--- src/rtl/hw_imp_pkg.sv ---
// hw_imp_pkg: shared state encoding and slave register map for the hw_imp host.
// Latency: n/a (types and constants only).
// Backpressure: n/a.
package hw_imp_pkg;

    typedef enum logic [1:0] {
        ST_IDLE  = 2'd0,
        ST_WRITE = 2'd1,
        ST_POLL  = 2'd2,
        ST_READ  = 2'd3
    } state_t;

    localparam logic ADDR_STATUS     = 1'b0;
    localparam logic ADDR_DATA       = 1'b1;
    localparam int   STATUS_DONE_BIT = 0;

endpackage

--- src/rtl/hw_imp_host_fifo.sv ---
// hw_imp_host_fifo: synchronous word buffer with flush, head exposed combinationally.
// Latency: a pushed word is visible at head the cycle after the push.
// Backpressure: caller must not push when full nor pop when empty; flush empties in one cycle.
module hw_imp_host_fifo #(
    parameter int DATA_W = 32,
    parameter int DEPTH  = 16,
    localparam int PTR_W = $clog2(DEPTH),
    localparam int CNT_W = PTR_W + 1
) (
    input  logic              clk,
    input  logic              reset_n,
    input  logic              flush,
    input  logic              push,
    input  logic [DATA_W-1:0] push_data,
    input  logic              pop,
    output logic              full,
    output logic              empty,
    output logic [CNT_W-1:0]  count,
    output logic [DATA_W-1:0] head
);

    logic [DATA_W-1:0] mem [DEPTH];
    logic [CNT_W-1:0]  wr_ptr;
    logic [CNT_W-1:0]  rd_ptr;

    // Pointers carry one extra wrap bit so full and empty are distinguishable.
    assign count = wr_ptr - rd_ptr;
    assign empty = (wr_ptr == rd_ptr);
    assign full  = (count == CNT_W'(DEPTH));
    assign head  = mem[rd_ptr[PTR_W-1:0]];

    // Storage array needs no reset; only the pointers define validity.
    always_ff @(posedge clk) begin
        if (push) begin
            mem[wr_ptr[PTR_W-1:0]] <= push_data;
        end
    end

    // Pointer update; flush discards everything in a single cycle.
    always_ff @(posedge clk or negedge reset_n) begin
        if (!reset_n) begin
            wr_ptr <= '0;
            rd_ptr <= '0;
        end else if (flush) begin
            wr_ptr <= '0;
            rd_ptr <= '0;
        end else begin
            if (push) wr_ptr <= wr_ptr + CNT_W'(1);
            if (pop)  rd_ptr <= rd_ptr + CNT_W'(1);
        end
    end

endmodule

--- src/rtl/hw_imp_host.sv ---
// hw_imp_host: Avalon-MM initiator; writes buffered words to hw_imp, polls done, reads result.
// Latency: first strobe 1 cycle after start; zero-wait slave, N words, done set -> result_valid at start+N+3.
// Backpressure: in_ready low when full or busy; avm_waitrequest holds address/data/strobe stable.
// Optional build macro HW_IMP_HOST_TIMEOUT_EN: per-phase cycle budget, abort with error pulse.
module hw_imp_host #(
    parameter int   DATA_W         = 32,
    parameter int   FIFO_DEPTH     = 16,
    parameter logic ADDR_STATUS    = hw_imp_pkg::ADDR_STATUS,
    parameter logic ADDR_DATA      = hw_imp_pkg::ADDR_DATA,
    parameter int   TIMEOUT_CYCLES = 1024
) (
    input  logic              clk,
    input  logic              reset_n,
    input  logic              in_valid,
    input  logic [DATA_W-1:0] in_data,
    output logic              in_ready,
    input  logic              start,
    output logic              busy,
    output logic [DATA_W-1:0] result,
    output logic              result_valid,
    output logic              error,
    output logic              avm_address,
    output logic              avm_write,
    output logic [DATA_W-1:0] avm_writedata,
    output logic              avm_read,
    input  logic [DATA_W-1:0] avm_readdata,
    input  logic              avm_waitrequest
);
    import hw_imp_pkg::*;

    localparam int CNT_W = $clog2(FIFO_DEPTH) + 1;

    if (FIFO_DEPTH < 2 || (FIFO_DEPTH & (FIFO_DEPTH - 1)) != 0 || TIMEOUT_CYCLES < 1) begin : g_bad_params
        $error("hw_imp_host: FIFO_DEPTH must be a power of 2 >= 2 and TIMEOUT_CYCLES >= 1");
    end

    state_t            state;
    logic              run;
    logic              poll_gap;
    logic              push;
    logic              pop;
    logic              flush;
    logic              fifo_full;
    logic              fifo_empty;
    logic [CNT_W-1:0]  fifo_count;
    logic [DATA_W-1:0] fifo_head;
    logic              wr_done;
    logic              rd_done;
    logic              tmo_expire;

    // run keeps in_ready low while reset is asserted and rises on the first cycle after release.
    assign in_ready      = run && !fifo_full && (state == ST_IDLE);
    assign push          = in_valid && in_ready;
    assign wr_done       = avm_write && !avm_waitrequest;
    assign rd_done       = avm_read && !avm_waitrequest;
    assign pop           = (state == ST_WRITE) && wr_done;
    assign flush         = tmo_expire;
    assign busy          = (state != ST_IDLE);
    // Head only changes on a completed write, so data is stable across waitrequest.
    assign avm_writedata = avm_write ? fifo_head : '0;

    hw_imp_host_fifo #(
        .DATA_W (DATA_W),
        .DEPTH  (FIFO_DEPTH)
    ) u_fifo (
        .clk       (clk),
        .reset_n   (reset_n),
        .flush     (flush),
        .push      (push),
        .push_data (in_data),
        .pop       (pop),
        .full      (fifo_full),
        .empty     (fifo_empty),
        .count     (fifo_count),
        .head      (fifo_head)
    );

`ifdef HW_IMP_HOST_TIMEOUT_EN
    localparam int TMO_W = $clog2(TIMEOUT_CYCLES + 1);
    localparam logic [TMO_W-1:0] TMO_LOAD = TMO_W'(TIMEOUT_CYCLES - 1);

    logic [TMO_W-1:0] tmo_cnt;
    logic             error_q;

    // A completion on the last budget cycle still counts; only a stalled or idle-gap cycle expires.
    assign tmo_expire = busy && (tmo_cnt == '0) && !wr_done && !rd_done;
    assign error      = error_q;

    // Budget reloads in IDLE and on every completion, which covers every phase entry.
    always_ff @(posedge clk or negedge reset_n) begin
        if (!reset_n) begin
            tmo_cnt <= TMO_LOAD;
            error_q <= 1'b0;
        end else begin
            error_q <= tmo_expire;
            if (!busy || wr_done || rd_done || tmo_expire) begin
                tmo_cnt <= TMO_LOAD;
            end else begin
                tmo_cnt <= tmo_cnt - TMO_W'(1);
            end
        end
    end
`else
    assign tmo_expire = 1'b0;
    assign error      = 1'b0;
`endif

    // Transaction sequencer: strobes and address are registered alongside the state.
    always_ff @(posedge clk or negedge reset_n) begin
        if (!reset_n) begin
            state        <= ST_IDLE;
            run          <= 1'b0;
            poll_gap     <= 1'b0;
            avm_address  <= 1'b0;
            avm_write    <= 1'b0;
            avm_read     <= 1'b0;
            result       <= '0;
            result_valid <= 1'b0;
        end else begin
            run          <= 1'b1;
            result_valid <= 1'b0;
            if (tmo_expire) begin
                state     <= ST_IDLE;
                poll_gap  <= 1'b0;
                avm_write <= 1'b0;
                avm_read  <= 1'b0;
            end else begin
                case (state)
                    ST_IDLE: begin
                        // A word pushed in the start cycle is already at head next cycle.
                        if (start) begin
                            if (!fifo_empty || push) begin
                                state       <= ST_WRITE;
                                avm_write   <= 1'b1;
                                avm_address <= ADDR_DATA;
                            end else begin
                                state       <= ST_POLL;
                                avm_read    <= 1'b1;
                                avm_address <= ADDR_STATUS;
                            end
                        end
                    end
                    ST_WRITE: begin
                        if (wr_done && fifo_count == CNT_W'(1)) begin
                            state       <= ST_POLL;
                            avm_write   <= 1'b0;
                            avm_read    <= 1'b1;
                            avm_address <= ADDR_STATUS;
                        end
                    end
                    ST_POLL: begin
                        if (poll_gap) begin
                            poll_gap <= 1'b0;
                            avm_read <= 1'b1;
                        end else if (rd_done) begin
                            if (avm_readdata[STATUS_DONE_BIT]) begin
                                state       <= ST_READ;
                                avm_address <= ADDR_DATA;
                            end else begin
                                avm_read <= 1'b0;
                                poll_gap <= 1'b1;
                            end
                        end
                    end
                    ST_READ: begin
                        if (rd_done) begin
                            result       <= avm_readdata;
                            result_valid <= 1'b1;
                            avm_read     <= 1'b0;
                            state        <= ST_IDLE;
                        end
                    end
                    default: begin
                        state     <= ST_IDLE;
                        avm_write <= 1'b0;
                        avm_read  <= 1'b0;
                    end
                endcase
            end
        end
    end

endmodule

--- config.mk ---
export PLATFORM = ihp-sg13g2
export DESIGN_NAME = hw_imp_host
export DESIGN_NICKNAME = d
export VERILOG_FILES = /design/src/rtl/hw_imp_pkg.sv /design/src/rtl/hw_imp_host_fifo.sv /design/src/rtl/hw_imp_host.sv
export SDC_FILE = /design/constraint.sdc
export NUM_CORES = 1
export LEC_CHECK = 0
export ABC_AREA = 1
export BUFFER_PORTS_ARGS = -buffer_cell sg13g2_buf_2
export CAP_MARGIN = 10
export CORE_AREA = 22 22 387 390
export DETAILED_ROUTE_END_ITERATION = 10
export DIE_AREA = 0 0 409 412
export GPL_TIMING_DRIVEN = 0
export PLACE_DENSITY_LB_ADDON = 0.15
export SYNTH_ARGS = -nofsm -noshare
export SYNTH_HDL_FRONTEND = slang
export SYNTH_HIERARCHICAL = 1
export SYNTH_SLANG_ARGS = --single-unit
--- constraint.sdc ---
create_clock -name clk -period 2 [get_ports clk]
set_input_delay 0.2 -clock clk [delete_from_list [all_inputs] [get_ports clk]]
set_output_delay 0.2 -clock clk [all_outputs]
set_load 0.005 [all_outputs]
# After elaboration in Yosys (flattened, before gate mapping)
# Memory sizes are Yosys's and may differ from the RTL's.
# Index checks and enable logic that the tools add are counted.
[classes] n_mux=34 n_addsub=3 reduce_logical=20 n_eq_ne=16
[op_table] op="2-to-1 mux 32 bit" count=1
[op_table] op="2-to-1 mux 1 bit" count=22
[op_table] op="AND reduction 6 bit" count=3
[op_table] op="2-to-1 mux 2 bit" count=7
[op_table] op="inequality test 2 bit, second input constant" count=6
[op_table] op="adder 5 x 1 -> 5 bit, second input constant" count=2
[op_table] op="case mux 2 bit (4 select lines)" count=1
[op_table] op="logical AND 1 bit" count=7
[op_table] op="inequality test 3 bit, second input constant" count=2
[op_table] op="== test 5 x 1 -> 1 bit, second input constant" count=1
[op_table] op="== test 5 bit" count=1
[op_table] op="== test 5 bit, second input constant" count=1
[op_table] op="subtractor 5 bit" count=1
[op_table] op="== test 2 bit, second input constant" count=2
[op_table] op="inequality test 2 x 1 -> 1 bit, second input constant" count=2
[op_table] op="case mux 1 bit (4 select lines)" count=1
[op_table] op="AND reduction 4 bit" count=1
[op_table] op="nonzero test 2 bit" count=2
[op_table] op="logical NOT 1 bit" count=3
[op_table] op="case mux 1 bit (3 select lines)" count=1
[op_table] op="nonzero test 3 bit" count=1
[op_table] op="== test 2 x 1 -> 1 bit, second input constant" count=1
[op_table] op="logical NOT 2 bit" count=1
[op_table] op="case mux 1 bit (2 select lines)" count=1
[op_table] op="other kinds (2)" count=2
[word_totals] output_inout_bits=71 ramBits=512 reg_bits=50 wordCells=84 memories=1
[mem_list] name="u_fifo.mem" words=16 width=32 read_ports=1 rd_clocked_by_memory_dff=0 wr=1 line_no="hw_imp_host_fifo.sv:22" source="logic [DATA_W-1:0] mem [DEPTH];"

# Depth between registers and ports, before layout
# Gate-level depths: netlist of the first run.
[logic_depth] ltp_word=10 ltp_mapped=21 mapped_depth_nobuf=17

# Cells and area by module
# Netlist of the first run, hierarchy kept.
[by_module_without_submodules] module="hw_imp_host_fifo" n_inst=1 area_each_um2=49295.2 cells_per_inst=2712
[by_module_without_submodules] module="hw_imp_host" n_inst=1 area_each_um2=3648.8 cells_per_inst=216

# Least setup slack after synthesis of the first run
# Ideal clock, no wire load.
[synth_path] path_type="reg2reg" from="reg u_fifo.rd_ptr[0]" to="mem u_fifo.mem[15][0]" slack_ns=0.310 path_stages_with_launch=18 setup_time_ns=0.129 n_path_buf=4 arrival_ns=1.560 path_cell_list="dfrbpq_1 -> buf_16 -> nand2_1 -> a21oi_2 -> nand2_2 -> nand3_1 -> nand3_1 -> nand2_2 -> nor2b_2 -> nor2_1 -> nand3_1 -> inv_1 -> nand2_2 -> nor3_1 -> buf_4 -> buf_8 -> buf_8 -> a21oi_1"
[synth_via] elab_chain_cells=8
[synth_lines] item="start: declaration" line_no="hw_imp_host_fifo.sv:24" source="logic [CNT_W-1:0] rd_ptr;"
[synth_lines] item="start signal: assignment" line_no="hw_imp_host_fifo.sv:49" source="if (pop) rd_ptr <= rd_ptr + CNT_W'(1);"
[synth_lines] item="subtractor 5 bit" line_no="hw_imp_host_fifo.sv:27" source="assign count = wr_ptr - rd_ptr;"
[synth_lines] item="== test 5 bit" line_no="hw_imp_host_fifo.sv:29" source="assign full = (count == CNT_W'(DEPTH));"
[synth_lines] item="net fifo_full" line_no="hw_imp_host.sv:43" source="logic fifo_full;"
[synth_lines] item="logical NOT 1 bit" line_no="hw_imp_host.sv:52" source="assign in_ready = run && !fifo_full && (state == ST_IDLE);"
[synth_lines] item="logical AND 1 bit (2 in series)" line_no="hw_imp_host.sv:52"
[synth_lines] item="logical AND 1 bit" line_no="hw_imp_host.sv:53" source="assign push = in_valid && in_ready;"
[synth_lines] item="net push" line_no="hw_imp_host.sv:40" source="logic push;"
[synth_lines] item="2-to-1 mux 1 bit" line_no="hw_imp_host_fifo.sv:34" source="if (push) begin"
[synth_lines] item="2-to-1 mux 1 bit (not written as such)" line_no="hw_imp_host_fifo.sv:35" source="mem[wr_ptr[PTR_W-1:0]] <= push_data;"
[synth_lines] item="end: declaration" line_no="hw_imp_host_fifo.sv:22"
# The timed path passes the listed nets, and every way through them passes these cells.

# Final worst setup path of the first run
[layout_path] from="reg u_fifo.rd_ptr[1]" to="mem u_fifo.mem[3][21]"
# The elaborated chain is that of the path after synthesis.

==> summary.txt, run 1 <==
Pwr
  – Net Sw Power: 7.176 mW
  – Combinational fraction of design power: 0.179
  – Clock power frac: 0.320
  – Switch share: 0.2116
  – Max VDD drop: 18.78 mV
  – Leakage power total: ~4200 nW
  – Reg power frac: 0.501
  – Internal: 26.74 mW
  – PwrDens: 429.8 mW/mm²

Worst setup path
  – Slowest CP cell: dfrbpq_1
  – CP Class: register to register
  – FF-to-FF path depth: 23
  – Critical Path Start Type: register
  – Slowest Stage Delay on Critical Path: around 0.19 ns
  – Buf/Inv on CP: 10
  – Largest delay contributor family on the critical path: buffers and inverters
  – Critical-path cell list: buf_8 -> buf_8 -> nand2_2 -> a21oi_2 -> nand2_2 -> nand3_1 -> nand3_1 -> nand2_2 -> nor2b_2 -> nor2_2 -> nand3_1 -> inv_2 -> nand2_2 -> buf_1 -> nor2_2 -> buf_8 -> buf_8 -> nand2_2 -> buf_8 -> buf_16 -> buf_16 -> buf_1 -> o21ai_1
  – Crit path max fanout: 8
  – Crit. End Element: register
  – Req. time, crit path: 2.20 ns
  – Worst flop-to-flop path endpoint: u_fifo/mem[3][21]
  – R2r startpoint: u_fifo/rd_ptr[1]
  – WP data arrival: 2.34 ns
  – R2R setup slack: -0.14 ns

Clock tree
  – CTS H-Tree Depth: 4
  – Reg clk slew, reported paths: 0.02 ns
  – Clock sink count: 562
  – CTS tree: done
  – CTS max path bufs: 3
  – CTS Buf Count: 88
  – Clock latency on the worst-skew pair: ~0.36 ns
  – Clock Tree Root: buf_16

Hold path
  – Hold EP: poll_gap
  – Worst hold start: avm_waitrequest
  – Hold Path Cell Cnt: 6
  – Hold Crit Class: input pin to register

Status
  – Violated checks: fanout limit, setup timing
  – Status: finished with violations

Detailed routing
  – Metal4 Routed Length: 14290 µm
  – Wl on Metal2: 85410 µm
  – 1st-iter DRT viols: 1965
  – Wire length on Metal3: 81480 µm
  – Final wirelength: 182200 µm
  – DR vias: about 26000
  – Drt pass-1 iters: 5
  – Via density: between 6 and 7
  – DRC: 0
  – Routed wire length per instance: 43.16 µm
  – Top routing layer in use: Metal5
  – Antenna-violating nets left: 0

Yosys
  – Gate count after technology mapping: 2928
  – Mapped cell area: 0.05294 mm²
  – Synth area leader: dfrbpq_1
  – Synth top area share: 0.5200
  – Seq cells post-synth: roughly 560
  – Synth area leaders: dfrbpq_1, o21ai_1, buf_16
  – Post-synth cell types: 36
  – Syn Area/Cell: 18.08 µm²
  – Seq/Total Area, Yosys: 0.5200
  – YS warnings: 4

Placement
  – Detailed Place HPWL: about 130000 µm
  – Placed Instance Area: 0.05964 mm²
  – IO Port Bufs: 138
  – Gpl congestion: 0.4976

Run
  – Max cap viols: 0

Global route
  – Number of global-route vias before repair: 25190
  – First-pass GRT wire length: 240200 µm
  – Remaining Overflow, GRT: 0
  – Largest net degree at the start of global routing: 17
  – Initial antenna violation count: 0
  – GRT Total Usage: 0.1357

Floorplanning
  – Row count: 97
  – Die area: ~0.17 mm²
  – Die Wd: ~410 µm
  – Die Y: 412 µm
  – Initial core utilization: 0.3958
  – Io pins: 140
  – Core Box Area: ~0.13 mm²
  – Tapcell count: 0

Cells and area
  – Fraction of layout cells with a size suffix above 1: 0.3362
  – Design Area, Final: a little under 0.08 mm²
  – Total area of sequential cells: 0.02754 mm²
  – N_diodes: 0
  – Area occupied by multi-input gates: 0.01976 mm²
  – Nets: 4282
  – Most frequent cells in the layout: o21ai_1, dfrbpq_1, tiehi
  – Layout area overhead: 49.06%
  – Fill cell count: 6600
  – Most common cell after layout, fill and taps aside: o21ai_1

STA
  – Slack of the critical path: -0.1428 ns
  – Clk_skew: between 0.015 and 0.02 ns
  – Number of hold violations in the final report: 0
  – Max Slew Vio Count: 0
  – Slew margin rel.: 0.8112
  – Setup TNS: -8.286 ns
  – Max-fanout violation count: 1
  – Final setup fails: 305
  – RSZ-0062 raised after global routing: yes
  – Fin crit share: 1.071
  – Fmax: ~470 MHz
  – Slew @ Worst Pin: 0.4734 ns
  – Crit path time final: roughly 2.1 ns
cell usage after synthesis (all sizes together):
master / count
xor2: 3
a21oi: 89
nor3: 66
nand4: 4
a22oi: 7
nand3: 35
and3: 8
buf: 246
o21ai: 641
nor2: 366
mux2: 31
nor4: 90
tielo: 1
nand2: 573
nand2b: 44
dfrbpq: 562
nor2b: 7
xnor2: 2
tiehi: 2
nand3b: 1
and2: 3
inv: 147
worst register-to-register path, delay by kind of cell (launching register included):
family,cells,stage delay (ns)
compound gates,2,0.19
buf+inv,10,0.84
flops,1,0.19
simple gates,11,0.78
timing repair:
item	4_1_cts	5_1_grt
hold buffers	38	0
endpoints found under the hold margin	38	0
resized for setup	979	438
setup endpoints to repair	549	553
pin swaps	99	162
cloned	0	0
setup buffers	205	121
power groups by stage:
stage | clock network (mW) | logic [mW] | registers, mW
after global routing | 11.2 | 6.54 | 17.0
after CTS | 10.8 | 5.53 | 16.9
after floorplan | 0 | 2.63 | 17.0
final | 10.9 | 6.08 | 17.0
after global placement | 0 | 4.43 | 17.0
after detailed placement | 0 | 4.63 | 17.0
per-layer routing:
layer   global-route usage  vias to the layer above
Metal1                   -                    12270
Metal2              0.3067                    12460
Metal3              0.2260                     1113
Metal4             0.01826                       41
Metal5           0.0006071                        -
sequential cells by signal, indices dropped and copies added (netlist names):
| signal | cells |
|---|---|
| state | 2 |
| u_fifo/rd_ptr | 5 |
| u_fifo/mem | 512 |
| run | 1 |
| result_valid | 1 |
| poll_gap | 1 |
| avm_read | 1 |
| u_fifo/wr_ptr | 5 |
| result | 32 |
| avm_write | 1 |
| avm_address | 1 |
how the worst max path moves through the flow:
stage	start	cells after the start	to	slack, ns
after global routing	u_fifo/rd_ptr[1]	24	u_fifo/mem[3][21]	-0.35
final	u_fifo/rd_ptr[1]	23	u_fifo/mem[3][21]	-0.14
after CTS	u_fifo/rd_ptr[0]	15	avm_writedata[6]	-0.12
after detailed placement	u_fifo/rd_ptr[1]	21	u_fifo/mem[15][0]	-1.28
after floorplan	u_fifo/rd_ptr[0]	17	u_fifo/mem[15][0]	0.31
after global placement	u_fifo/wr_ptr[0]	18	u_fifo/mem[15][0]	-0.06
layout make-up:
class	instances	share of cell area
buffer	225	0.08872
clock buffer	98	0.05633
inverter	147	0.01241
multi-input combinational	1970	0.2503
sequential	562	0.3490
tie	515	0.04736
timing repair buffer	704	0.1959
cell families (layout without fill, tap and decap cells):
kind of cell           count (synthesis)  count (layout)  synth area share
AO/OA/AOI/OAI                        737             737            0.1272
XOR/XNOR                               5               5          0.001371
buffers and inverters                393            1174            0.1386
flip-flops                           562             562            0.5200
multiplexers                          31              31           0.01062
other                                  3             515         0.0004112
AND/OR/NAND/NOR                     1197            1197            0.2018
stage by stage:
step	cells	setup WS (ns)	total power, mW	utilization	hold slack, ns
6_report	4221	-0.1428	33.92	0.5900	0.1508
4_1_cts	4150	-0.1216	33.26	0.5613	0.07129
3_3_place_gp	3578	-0.06307	21.45	0.4330	0.2763
3_5_place_dp	3816	-1.283	21.67	0.4459	0.2795
5_1_grt	4221	-0.3468	34.80	0.5900	0.02998
2_1_floorplan	3440	0.3103	19.61	-	0.2641
No activity file was read; power rests on OpenSTA's default activity.
==> inputs of run 2 (changes only) <==
--- a/config.mk
+++ b/config.mk
@@ -8,9 +8,9 @@
 export ABC_AREA = 1
 export BUFFER_PORTS_ARGS = -buffer_cell sg13g2_buf_2
 export CAP_MARGIN = 10
-export CORE_AREA = 22 22 387 390
+export CORE_AREA = 22 22 412 415
 export DETAILED_ROUTE_END_ITERATION = 10
-export DIE_AREA = 0 0 409 412
+export DIE_AREA = 0 0 434 437
 export GPL_TIMING_DRIVEN = 0
 export PLACE_DENSITY_LB_ADDON = 0.15
 export SYNTH_ARGS = -nofsm -noshare
==> run 2 against run 1 <==
Net effect:
- the run still ends with fanout limit, setup timing unresolved
- total power shrank 0.23%
- design area hardly changed
- combinational power fell by 0.8%
- largest power group unchanged
- highest routed layer unchanged
==> summary.txt, run 2 (synthesized netlist as in run 1, its figures left out) <==
Detailed routing
  – Antenna-violating nets left: 0 (unchanged)
  – DR vias: 25600 (-1.1%)
  – Metal4 Routed Length: 13000 µm (-9.0%)
  – 1st-iter DRT viols: 2003 (+1.9%)
  – Wl on Metal2: 86470 µm (+1.2%)
  – Via density: 6.049 (-1.4%)
  – Routed wire length per instance: 43.68 µm (+1.2%)
  – DRC: 0 (unchanged)
  – Final wirelength: 184800 µm (+1.5%)
  – Wire length on Metal3: 84900 µm (+4.2%)
  – Drt pass-1 iters: 5 (unchanged)

Global route
  – Routing usage on Metal4: 0.01418 (-0.004086)
  – Number of global-route vias before repair: 25480 (+1.1%)
  – Top Usage Layer GRT: Metal2
  – Metal2 usage: 0.2817 (-0.02507)
  – Remaining Overflow, GRT: 0 (unchanged)
  – First-pass GRT wire length: 247000 µm (+2.8%)
  – Initial antenna violation count: 2 (+2)
  – GR Util Metal3: 0.2079 (-0.01810)
  – Largest net degree at the start of global routing: 17 (unchanged)
  – GRT Total Usage: 0.1241 (-0.01164)

STA
  – Fin crit share: 1.072 (about the same)
  – Crit path time final: 2.144 ns (+0.001328 ns)
  – Slew @ Worst Pin: 0.4891 ns (+0.01573 ns)
  – Max-fanout violation count: 1 (unchanged)
  – Fmax: 466.4 MHz (about the same)
  – Number of hold violations in the final report: 0 (unchanged)
  – Final setup fails: 453 (+49%)
  – Max Slew Vio Count: 0 (unchanged)
  – Slack of the critical path: -0.1441 ns (-0.001328 ns)
  – Clk_skew: 0.01588 ns (-0.001194 ns)
  – Slew margin rel.: 0.8049 (-0.006276)
  – RSZ-0062 raised after global routing: yes

Pwr
  – Combinational fraction of design power: 0.178 (about the same)
  – Switch share: 0.2113 (-0.0002541)
  – Reg power frac: 0.502 (about the same)
  – Max VDD drop: 32.73 mV (+74%)
  – Internal: 26.69 mW (-0.20%)
  – Net Sw Power: 7.151 mW (-0.35%)
  – Leakage power total: 5340 nW (+26%)
  – Clock power frac: 0.320 (about the same)
  – PwrDens: 428.5 mW/mm² (-0.31%)

Floorplanning
  – Core Box Area: 0.1517 mm² (+13%)
  – Die Wd: 434 µm (+6.1%)
  – Die Y: 437 µm (+6.1%)
  – Row count: 103 (+6.2%)
  – Initial core utilization: 0.3489 (-0.04693)
  – Tapcell count: 0 (unchanged)
  – Die area: 0.1897 mm² (+13%)
  – Io pins: 140 (unchanged)

Clock tree
  – CTS H-Tree Depth: 4 (unchanged)
  – Clock latency on the worst-skew pair: 0.35 ns (about the same)
  – Reg clk slew, reported paths: 0.03 ns (about the same)
  – CTS tree: done
  – CTS max path bufs: 3 (unchanged)
  – CTS Buf Count: 88 (unchanged)
  – Clock Tree Root: buf_16
  – Clock sink count: 562 (unchanged)

Hold path
  – Hold Crit Class: input pin to register
  – Hold Path Cell Cnt: 6 (unchanged)
  – Worst hold start: avm_waitrequest
  – Hold EP: poll_gap

Cells and area
  – Fraction of layout cells with a size suffix above 1: 0.3299 (-0.006231)
  – Most frequent cells in the layout: o21ai_1, dfrbpq_1, tiehi
  – Post-Layout Cell Count: 4231 (+0.24%)
  – N_diodes: 0 (unchanged)
  – Nets: 4292 (+0.23%)
  – Max FFs per register: 512 (unchanged)
  – Most common cell after layout, fill and taps aside: o21ai_1
  – Layout area overhead: 49.18% (about the same)

Status
  – Violated checks: fanout limit, setup timing
  – Status: finished with violations

Worst setup path
  – Slowest Stage Delay on Critical Path: 0.18 ns (about the same)
  – WP data arrival: 2.35 ns (about the same)
  – CP Class: register to register
  – Largest delay contributor family on the critical path: buffers and inverters
  – FF-to-FF path depth: 25 (+8.7%)
  – Worst flop-to-flop path endpoint: u_fifo/mem[3][12]
  – Buf/Inv on CP: 11 (+1)
  – R2r startpoint: u_fifo/rd_ptr[1]
  – Slowest CP cell: dfrbpq_1
  – R2R setup slack: -0.14 ns (about the same)
  – Critical Path Start Type: register
  – Crit. End Element: register
  – Crit path max fanout: 8 (unchanged)
  – Req. time, crit path: 2.20 ns (about the same)

Placement
  – Gpl congestion: 0.4972 (about the same)
  – Detailed Place HPWL: 137800 µm (+2.7%)
  – Post-place setup slack: -1.328 ns (-0.04495 ns)
  – Cells after DPL: 3815 (-0.026%)
  – IO Port Bufs: 138 (unchanged)

Run
  – Max cap viols: 0 (unchanged)
run 2: cell count changes in the layout (fill, tap and decap cells not counted), moves of 5 or more:
cell	change
buf_16	+6
buf_4	+5
buf_8	-10
nor2_1	+27
nor2_2	-27
run 2: layout make-up:
type | count | area [µm²]
multi-input combinational | 1970 | 19640
timing repair buffer | 721 | 16010
inverter | 147 | 959.8
buffer | 218 | 6644
clock buffer | 98 | 4445
tie | 515 | 3738
sequential | 562 | 27540
fill | 8127 | 72770
run 2: worst reg2reg max path, stage by stage (launching register included):
cell,delay (ns)
dfrbpq_1,0.18
buf_8,0.08
buf_8,0.07
buf_16,0.07
nor2_2,0.07
a21oi_2,0.06
nand2_2,0.05
nand3_1,0.09
nand2_1,0.05
nand2_1,0.06
nand2_2,0.05
nor2b_2,0.04
nor2_2,0.06
nand3_1,0.09
buf_2,0.11
inv_4,0.04
nand2_2,0.08
buf_2,0.09
nor2_2,0.06
buf_8,0.08
nand2_2,0.05
buf_8,0.09
buf_16,0.09
buf_16,0.08
buf_16,0.08
o21ai_1,0.11
run 2: how the worst max path moves through the flow:
stage | start | end | slack [ns] | depth (start not counted)
2_1_floorplan | u_fifo/rd_ptr[0] | u_fifo/mem[15][0] | 0.31 | 17
3_3_place_gp | u_fifo/wr_ptr[0] | u_fifo/mem[15][31] | -0.05 | 18
3_5_place_dp | u_fifo/rd_ptr[1] | u_fifo/mem[15][31] | -1.33 | 21
4_1_cts | u_fifo/rd_ptr[1] | u_fifo/mem[5][29] | -0.14 | 22
5_1_grt | u_fifo/rd_ptr[1] | u_fifo/mem[11][31] | -0.33 | 24
6_report | u_fifo/rd_ptr[1] | u_fifo/mem[3][12] | -0.14 | 25
run 2: metrics by stage:
stage | cell area, µm² | util | power (mW) | setup TNS, ns | hold WS (ns)
after global placement | 57910 | 0.3816 | 21.52 | -1.369 | 0.2762
after CTS | 77160 | 0.5084 | 33.67 | -22.88 | 0.004168
final | 78980 | 0.5205 | 33.84 | -24.37 | 0.1548
after floorplan | 56660 | - | 19.61 | 0 | 0.2641
after global routing | 78980 | 0.5205 | 34.80 | -108.91 | 0.07429
after detailed placement | 59630 | 0.3930 | 21.76 | -544.04 | 0.2791
run 2: per-layer routing:
metal   up-vias  share of wire
Metal1    12280              -
Metal3     1037           0.46
Metal5        -         0.0024
Metal4       34          0.070
Metal2    12250           0.47
run 2: repair_timing:
item / CTS / global route
gates resized for setup: 1141 / 278
hold buffers: 38 / 1
setup endpoints to repair: 549 / 553
setup buffers: 324 / 82
cloned: 0 / 0
pin swaps: 117 / 121
endpoints found under the hold margin: 39 / 1
run 2: power groups by stage:
stage | combinational [mW] | sequential (mW) | clock, mW
finish | 6.03 | 17.0 | 10.8
global placement | 4.48 | 17.0 | 0
CTS | 5.88 | 17.0 | 10.8
global route | 6.54 | 17.0 | 11.2
detailed placement | 4.70 | 17.1 | 0
floorplan | 2.63 | 17.0 | 0
==> inputs of run 3 (changes only) <==
--- a/config.mk
+++ b/config.mk
@@ -5,12 +5,12 @@
 export SDC_FILE = /design/constraint.sdc
 export NUM_CORES = 1
 export LEC_CHECK = 0
-export ABC_AREA = 1
+export ABC_AREA = 0
 export BUFFER_PORTS_ARGS = -buffer_cell sg13g2_buf_2
 export CAP_MARGIN = 10
-export CORE_AREA = 22 22 412 415
+export CORE_AREA = 22 22 395 398
 export DETAILED_ROUTE_END_ITERATION = 10
-export DIE_AREA = 0 0 434 437
+export DIE_AREA = 0 0 417 420
 export GPL_TIMING_DRIVEN = 0
 export PLACE_DENSITY_LB_ADDON = 0.15
 export SYNTH_ARGS = -nofsm -noshare
==> run 3 against run 2 <==
Net effect:
- via count fell by 36%
- clock power hardly changed
- critical endpoint is now u_fifo/mem[8][7]
- clock-buffer cell count unchanged
- the flow still finishes with violations (fanout limit, setup timing)
- global-route usage is 3.4 points lower
- largest cell class unchanged
- highest routed layer unchanged
==> summary.txt, run 3 <==
Detailed routing
  – Antenna-violating nets left: 0 (unchanged)
  – 1st-iter DRT viols: 816 (-59%)
  – Drt pass-1 iters: 5 (unchanged)
  – Final wirelength: 123800 µm (-33%)
  – DR vias: 16480 (-36%)
  – Wl on Metal2: 64300 µm (-26%)
  – DRC: 0 (unchanged)
  – Wire length on Metal3: 57740 µm (-32%)
  – Metal4 Routed Length: 1719 µm (-87%)
  – Via density: 5.972 (-1.3%)
  – Routed wire length per instance: 44.86 µm (+2.7%)

Worst setup path
  – Critical-path cell list: buf_16 -> buf_16 -> buf_16 -> xnor2_1 -> and2_1 -> nand3b_1 -> nor2b_2 -> nand3b_1 -> nor2_2 -> buf_8 -> nor2b_2 -> nand2_2 -> buf_1 -> nor3_2 -> buf_8 -> buf_16 -> buf_16 -> buf_16 -> mux2_1
  – Slowest Stage Delay on Critical Path: 0.21 ns (+0.03 ns)
  – CP Class: register to register
  – Critical Path Start Type: register
  – Req. time, crit path: 2.22 ns (+0.02 ns)
  – Crit. End Element: register
  – Crit path max fanout: 8 (unchanged)
  – Slowest CP cell: dfrbpq_2
  – WP data arrival: 2.43 ns (+0.08 ns)
  – CP dominant cell by count: buf_16

Global route
  – First-pass GRT wire length: 168100 µm (-32%)
  – GRT Total Usage: 0.09020 (-0.03390)
  – Remaining Overflow, GRT: 0 (unchanged)
  – Number of global-route vias before repair: 17880 (-30%)
  – Largest net degree at the start of global routing: 17 (unchanged)
  – Initial antenna violation count: 1 (-1)

Cells and area
  – N_diodes: 0 (unchanged)
  – Post-Layout Cell Count: 2760 (-35%)
  – Fraction of layout cells with a size suffix above 1: 0.2069 (-0.1231)
  – Max FFs per register: 512 (unchanged)
  – Most common cell after layout, fill and taps aside: mux2_1
  – Nets: 2821 (-34%)
  – Layout area overhead: 39.69%
  – Design Area, Final: 0.06742 mm² (-15%)
  – Most frequent cells in the layout: mux2_1, dfrbpq_1, tiehi

Clock tree
  – CTS tree: done
  – Clock Tree Root: buf_16
  – CTS Buf Count: 88 (unchanged)
  – CTS max path bufs: 3 (unchanged)
  – Clock latency on the worst-skew pair: 0.34 ns (about the same)
  – Reg clk slew, reported paths: 0.03 ns (about the same)
  – CTS H-Tree Depth: 4 (unchanged)
  – Clock sink count: 562 (unchanged)

Yosys
  – YS warnings: 4 (unchanged)
  – Synth area leader: dfrbpq_1
  – Syn Area/Cell: 28.87 µm² (+60%)
  – Post-synth cell types: 37 (+2.8%)
  – Mapped cell area: 0.04826 mm² (-8.8%)
  – Most frequent cell after synthesis: dfrbpq_1
  – Commonest register cell after synthesis: dfrbpq_1
  – Synth top area share: 0.5704 (+0.05042)
  – Gate count after technology mapping: 1672 (-43%)
  – Synth area leaders: dfrbpq_1, mux2_1, mux4_1
  – Most frequent cells after synthesis: dfrbpq_1, mux2_1, mux4_1
  – Seq/Total Area, Yosys: 0.5704 (+0.05042)
  – Seq cells post-synth: 562 (unchanged)

STA
  – Number of hold violations in the final report: 0 (unchanged)
  – Max Slew Vio Count: 0 (unchanged)
  – Final setup fails: 540 (+19%)
  – Hold slack: 0.07460 ns (-0.08022 ns)
  – Slew @ Worst Pin: 0.3392 ns (-0.1499 ns)
  – Max-fanout violation count: 1 (unchanged)
  – Slack of the critical path: -0.2085 ns (-0.06432 ns)
  – Fmax: 452.8 MHz (-2.9%)
  – Clk_skew: 0.01193 ns (-0.003957 ns)
  – Slew margin rel.: 0.8647 (+0.05978)
  – Crit path time final: 2.208 ns (+0.06432 ns)
  – Fin crit share: 1.104 (+0.03216)
  – RSZ-0062 raised after global routing: yes

Status
  – Violated checks: fanout limit, setup timing
  – Status: finished with violations

Run
  – Max cap viols: 0 (unchanged)

Floorplanning
  – Io pins: 140 (unchanged)
  – Core Box Area: 0.1394 mm² (-8.1%)
  – Die Y: 420 µm (-3.9%)
  – Row count: 99 (-3.9%)
  – Die area: 0.1751 mm² (-7.7%)
  – Die Wd: 417 µm (-3.9%)
  – Tapcell count: 0 (unchanged)
  – Initial core utilization: 0.3463 (-0.002634)

Placement
  – IO Port Bufs: 106 (-23%)
  – Gpl congestion: 0.4820 (-3.1%)
  – Post-place setup slack: -2.232 ns (-0.9040 ns)
  – Detailed Place HPWL: 88040 µm (-36%)
  – Cells after DPL: 2426 (-36%)
  – Placed Instance Area: 0.05393 mm² (-9.6%)

Pwr
  – Leakage power total: 5218 nW (-2.3%)
  – Max VDD drop: 8.750 mV (-73%)
  – PwrDens: 460.3 mW/mm² (+7.4%)
  – Total power: 31.04 mW (-8.3%)

Hold path
  – Hold Crit Class: input pin to register
run 3: cell count changes after synthesis, sizes merged, moves of 37 or more:
cell	delta
a21oi	-76
nor2	-333
and2	+37
nor4	-88
buf	-54
nand2	-555
mux2	+532
o21ai	-628
nor3	-56
mux4	+144
inv	-137
run 3: through the flow:
stage | TNS [ns] | util
floorplan | 0 | -
global placement | -159.55 | 0.3798
detailed placement | -995.06 | 0.3869
CTS | -45.96 | 0.4652
global route | -136.48 | 0.4837
finish | -67.74 | 0.4837
run 3: where the power goes:
group          internal, mW  switching, mW
clock                  7.11           3.60
sequential             16.4          0.285
combinational          2.16           1.52
run 3: layer usage:
metal	share of wire	up-vias	track usage
Metal1	-	8380	-
Metal2	0.52	7883	0.2094
Metal3	0.47	216	0.1544
Metal4	0.014	4	0.001716
Metal5	0.00052	-	0
run 3: cells by family after synthesis:
kind of cell | share of synthesized area
multiplexers | 0.3255
flip-flops | 0.5704
buffers and inverters | 0.06301
AND/OR/NAND/NOR | 0.02718
AO/OA/AOI/OAI | 0.008339
XOR/XNOR | 0.005113
other | 0.0004511
run 3: path summary, 6_finish.rpt:
| check | to | startpoint | slack (ns) | cells past startpoint |
|---|---|---|---|---|
| max | u_fifo/mem[8][7] | u_fifo/rd_ptr[1] | -0.21 | 19 |
| max reg2reg | u_fifo/mem[8][7] | u_fifo/rd_ptr[1] | -0.21 | 19 |
| min | result[22] | avm_readdata[22] | 0.07 | 2 |
| max in group asynchronous | result[0] | reset_n | 1.13 | 4 |
| min reg2reg | avm_address | avm_address | 0.30 | 2 |
| min in group asynchronous | u_fifo/wr_ptr[1] | reset_n | 0.32 | 2 |
run 3: final cells by class:
cell class                      instances  area (µm²)
Tie cell                              515        3738
Multi-Input combinational cell        905       17750
Timing Repair Buffer                  494        9821
Sequential cell                       562       27540
Fill cell                            7296       71970
Buffer                                176        4072
Clock buffer                           98        4445
Inverter                               10       59.88
run 3: critical path: cells and delay by family (launching register included):
kind | cells | cell delay [ns]
XOR/XNOR | 1 | 0.12
buffers and inverters | 9 | 0.75
flip-flops | 1 | 0.21
multiplexers | 1 | 0.16
AND/OR/NAND/NOR | 8 | 0.83
run 3: timing repair:
action | 4_1_cts | 5_1_grt
hold buffers | 30 | 0
hold endpoints to repair | 30 | 0
pin swaps | 20 | 27
gates resized for setup | 457 | 208
setup buffers | 152 | 107
gates cloned | 0 | 0
setup endpoints to repair | 556 | 551
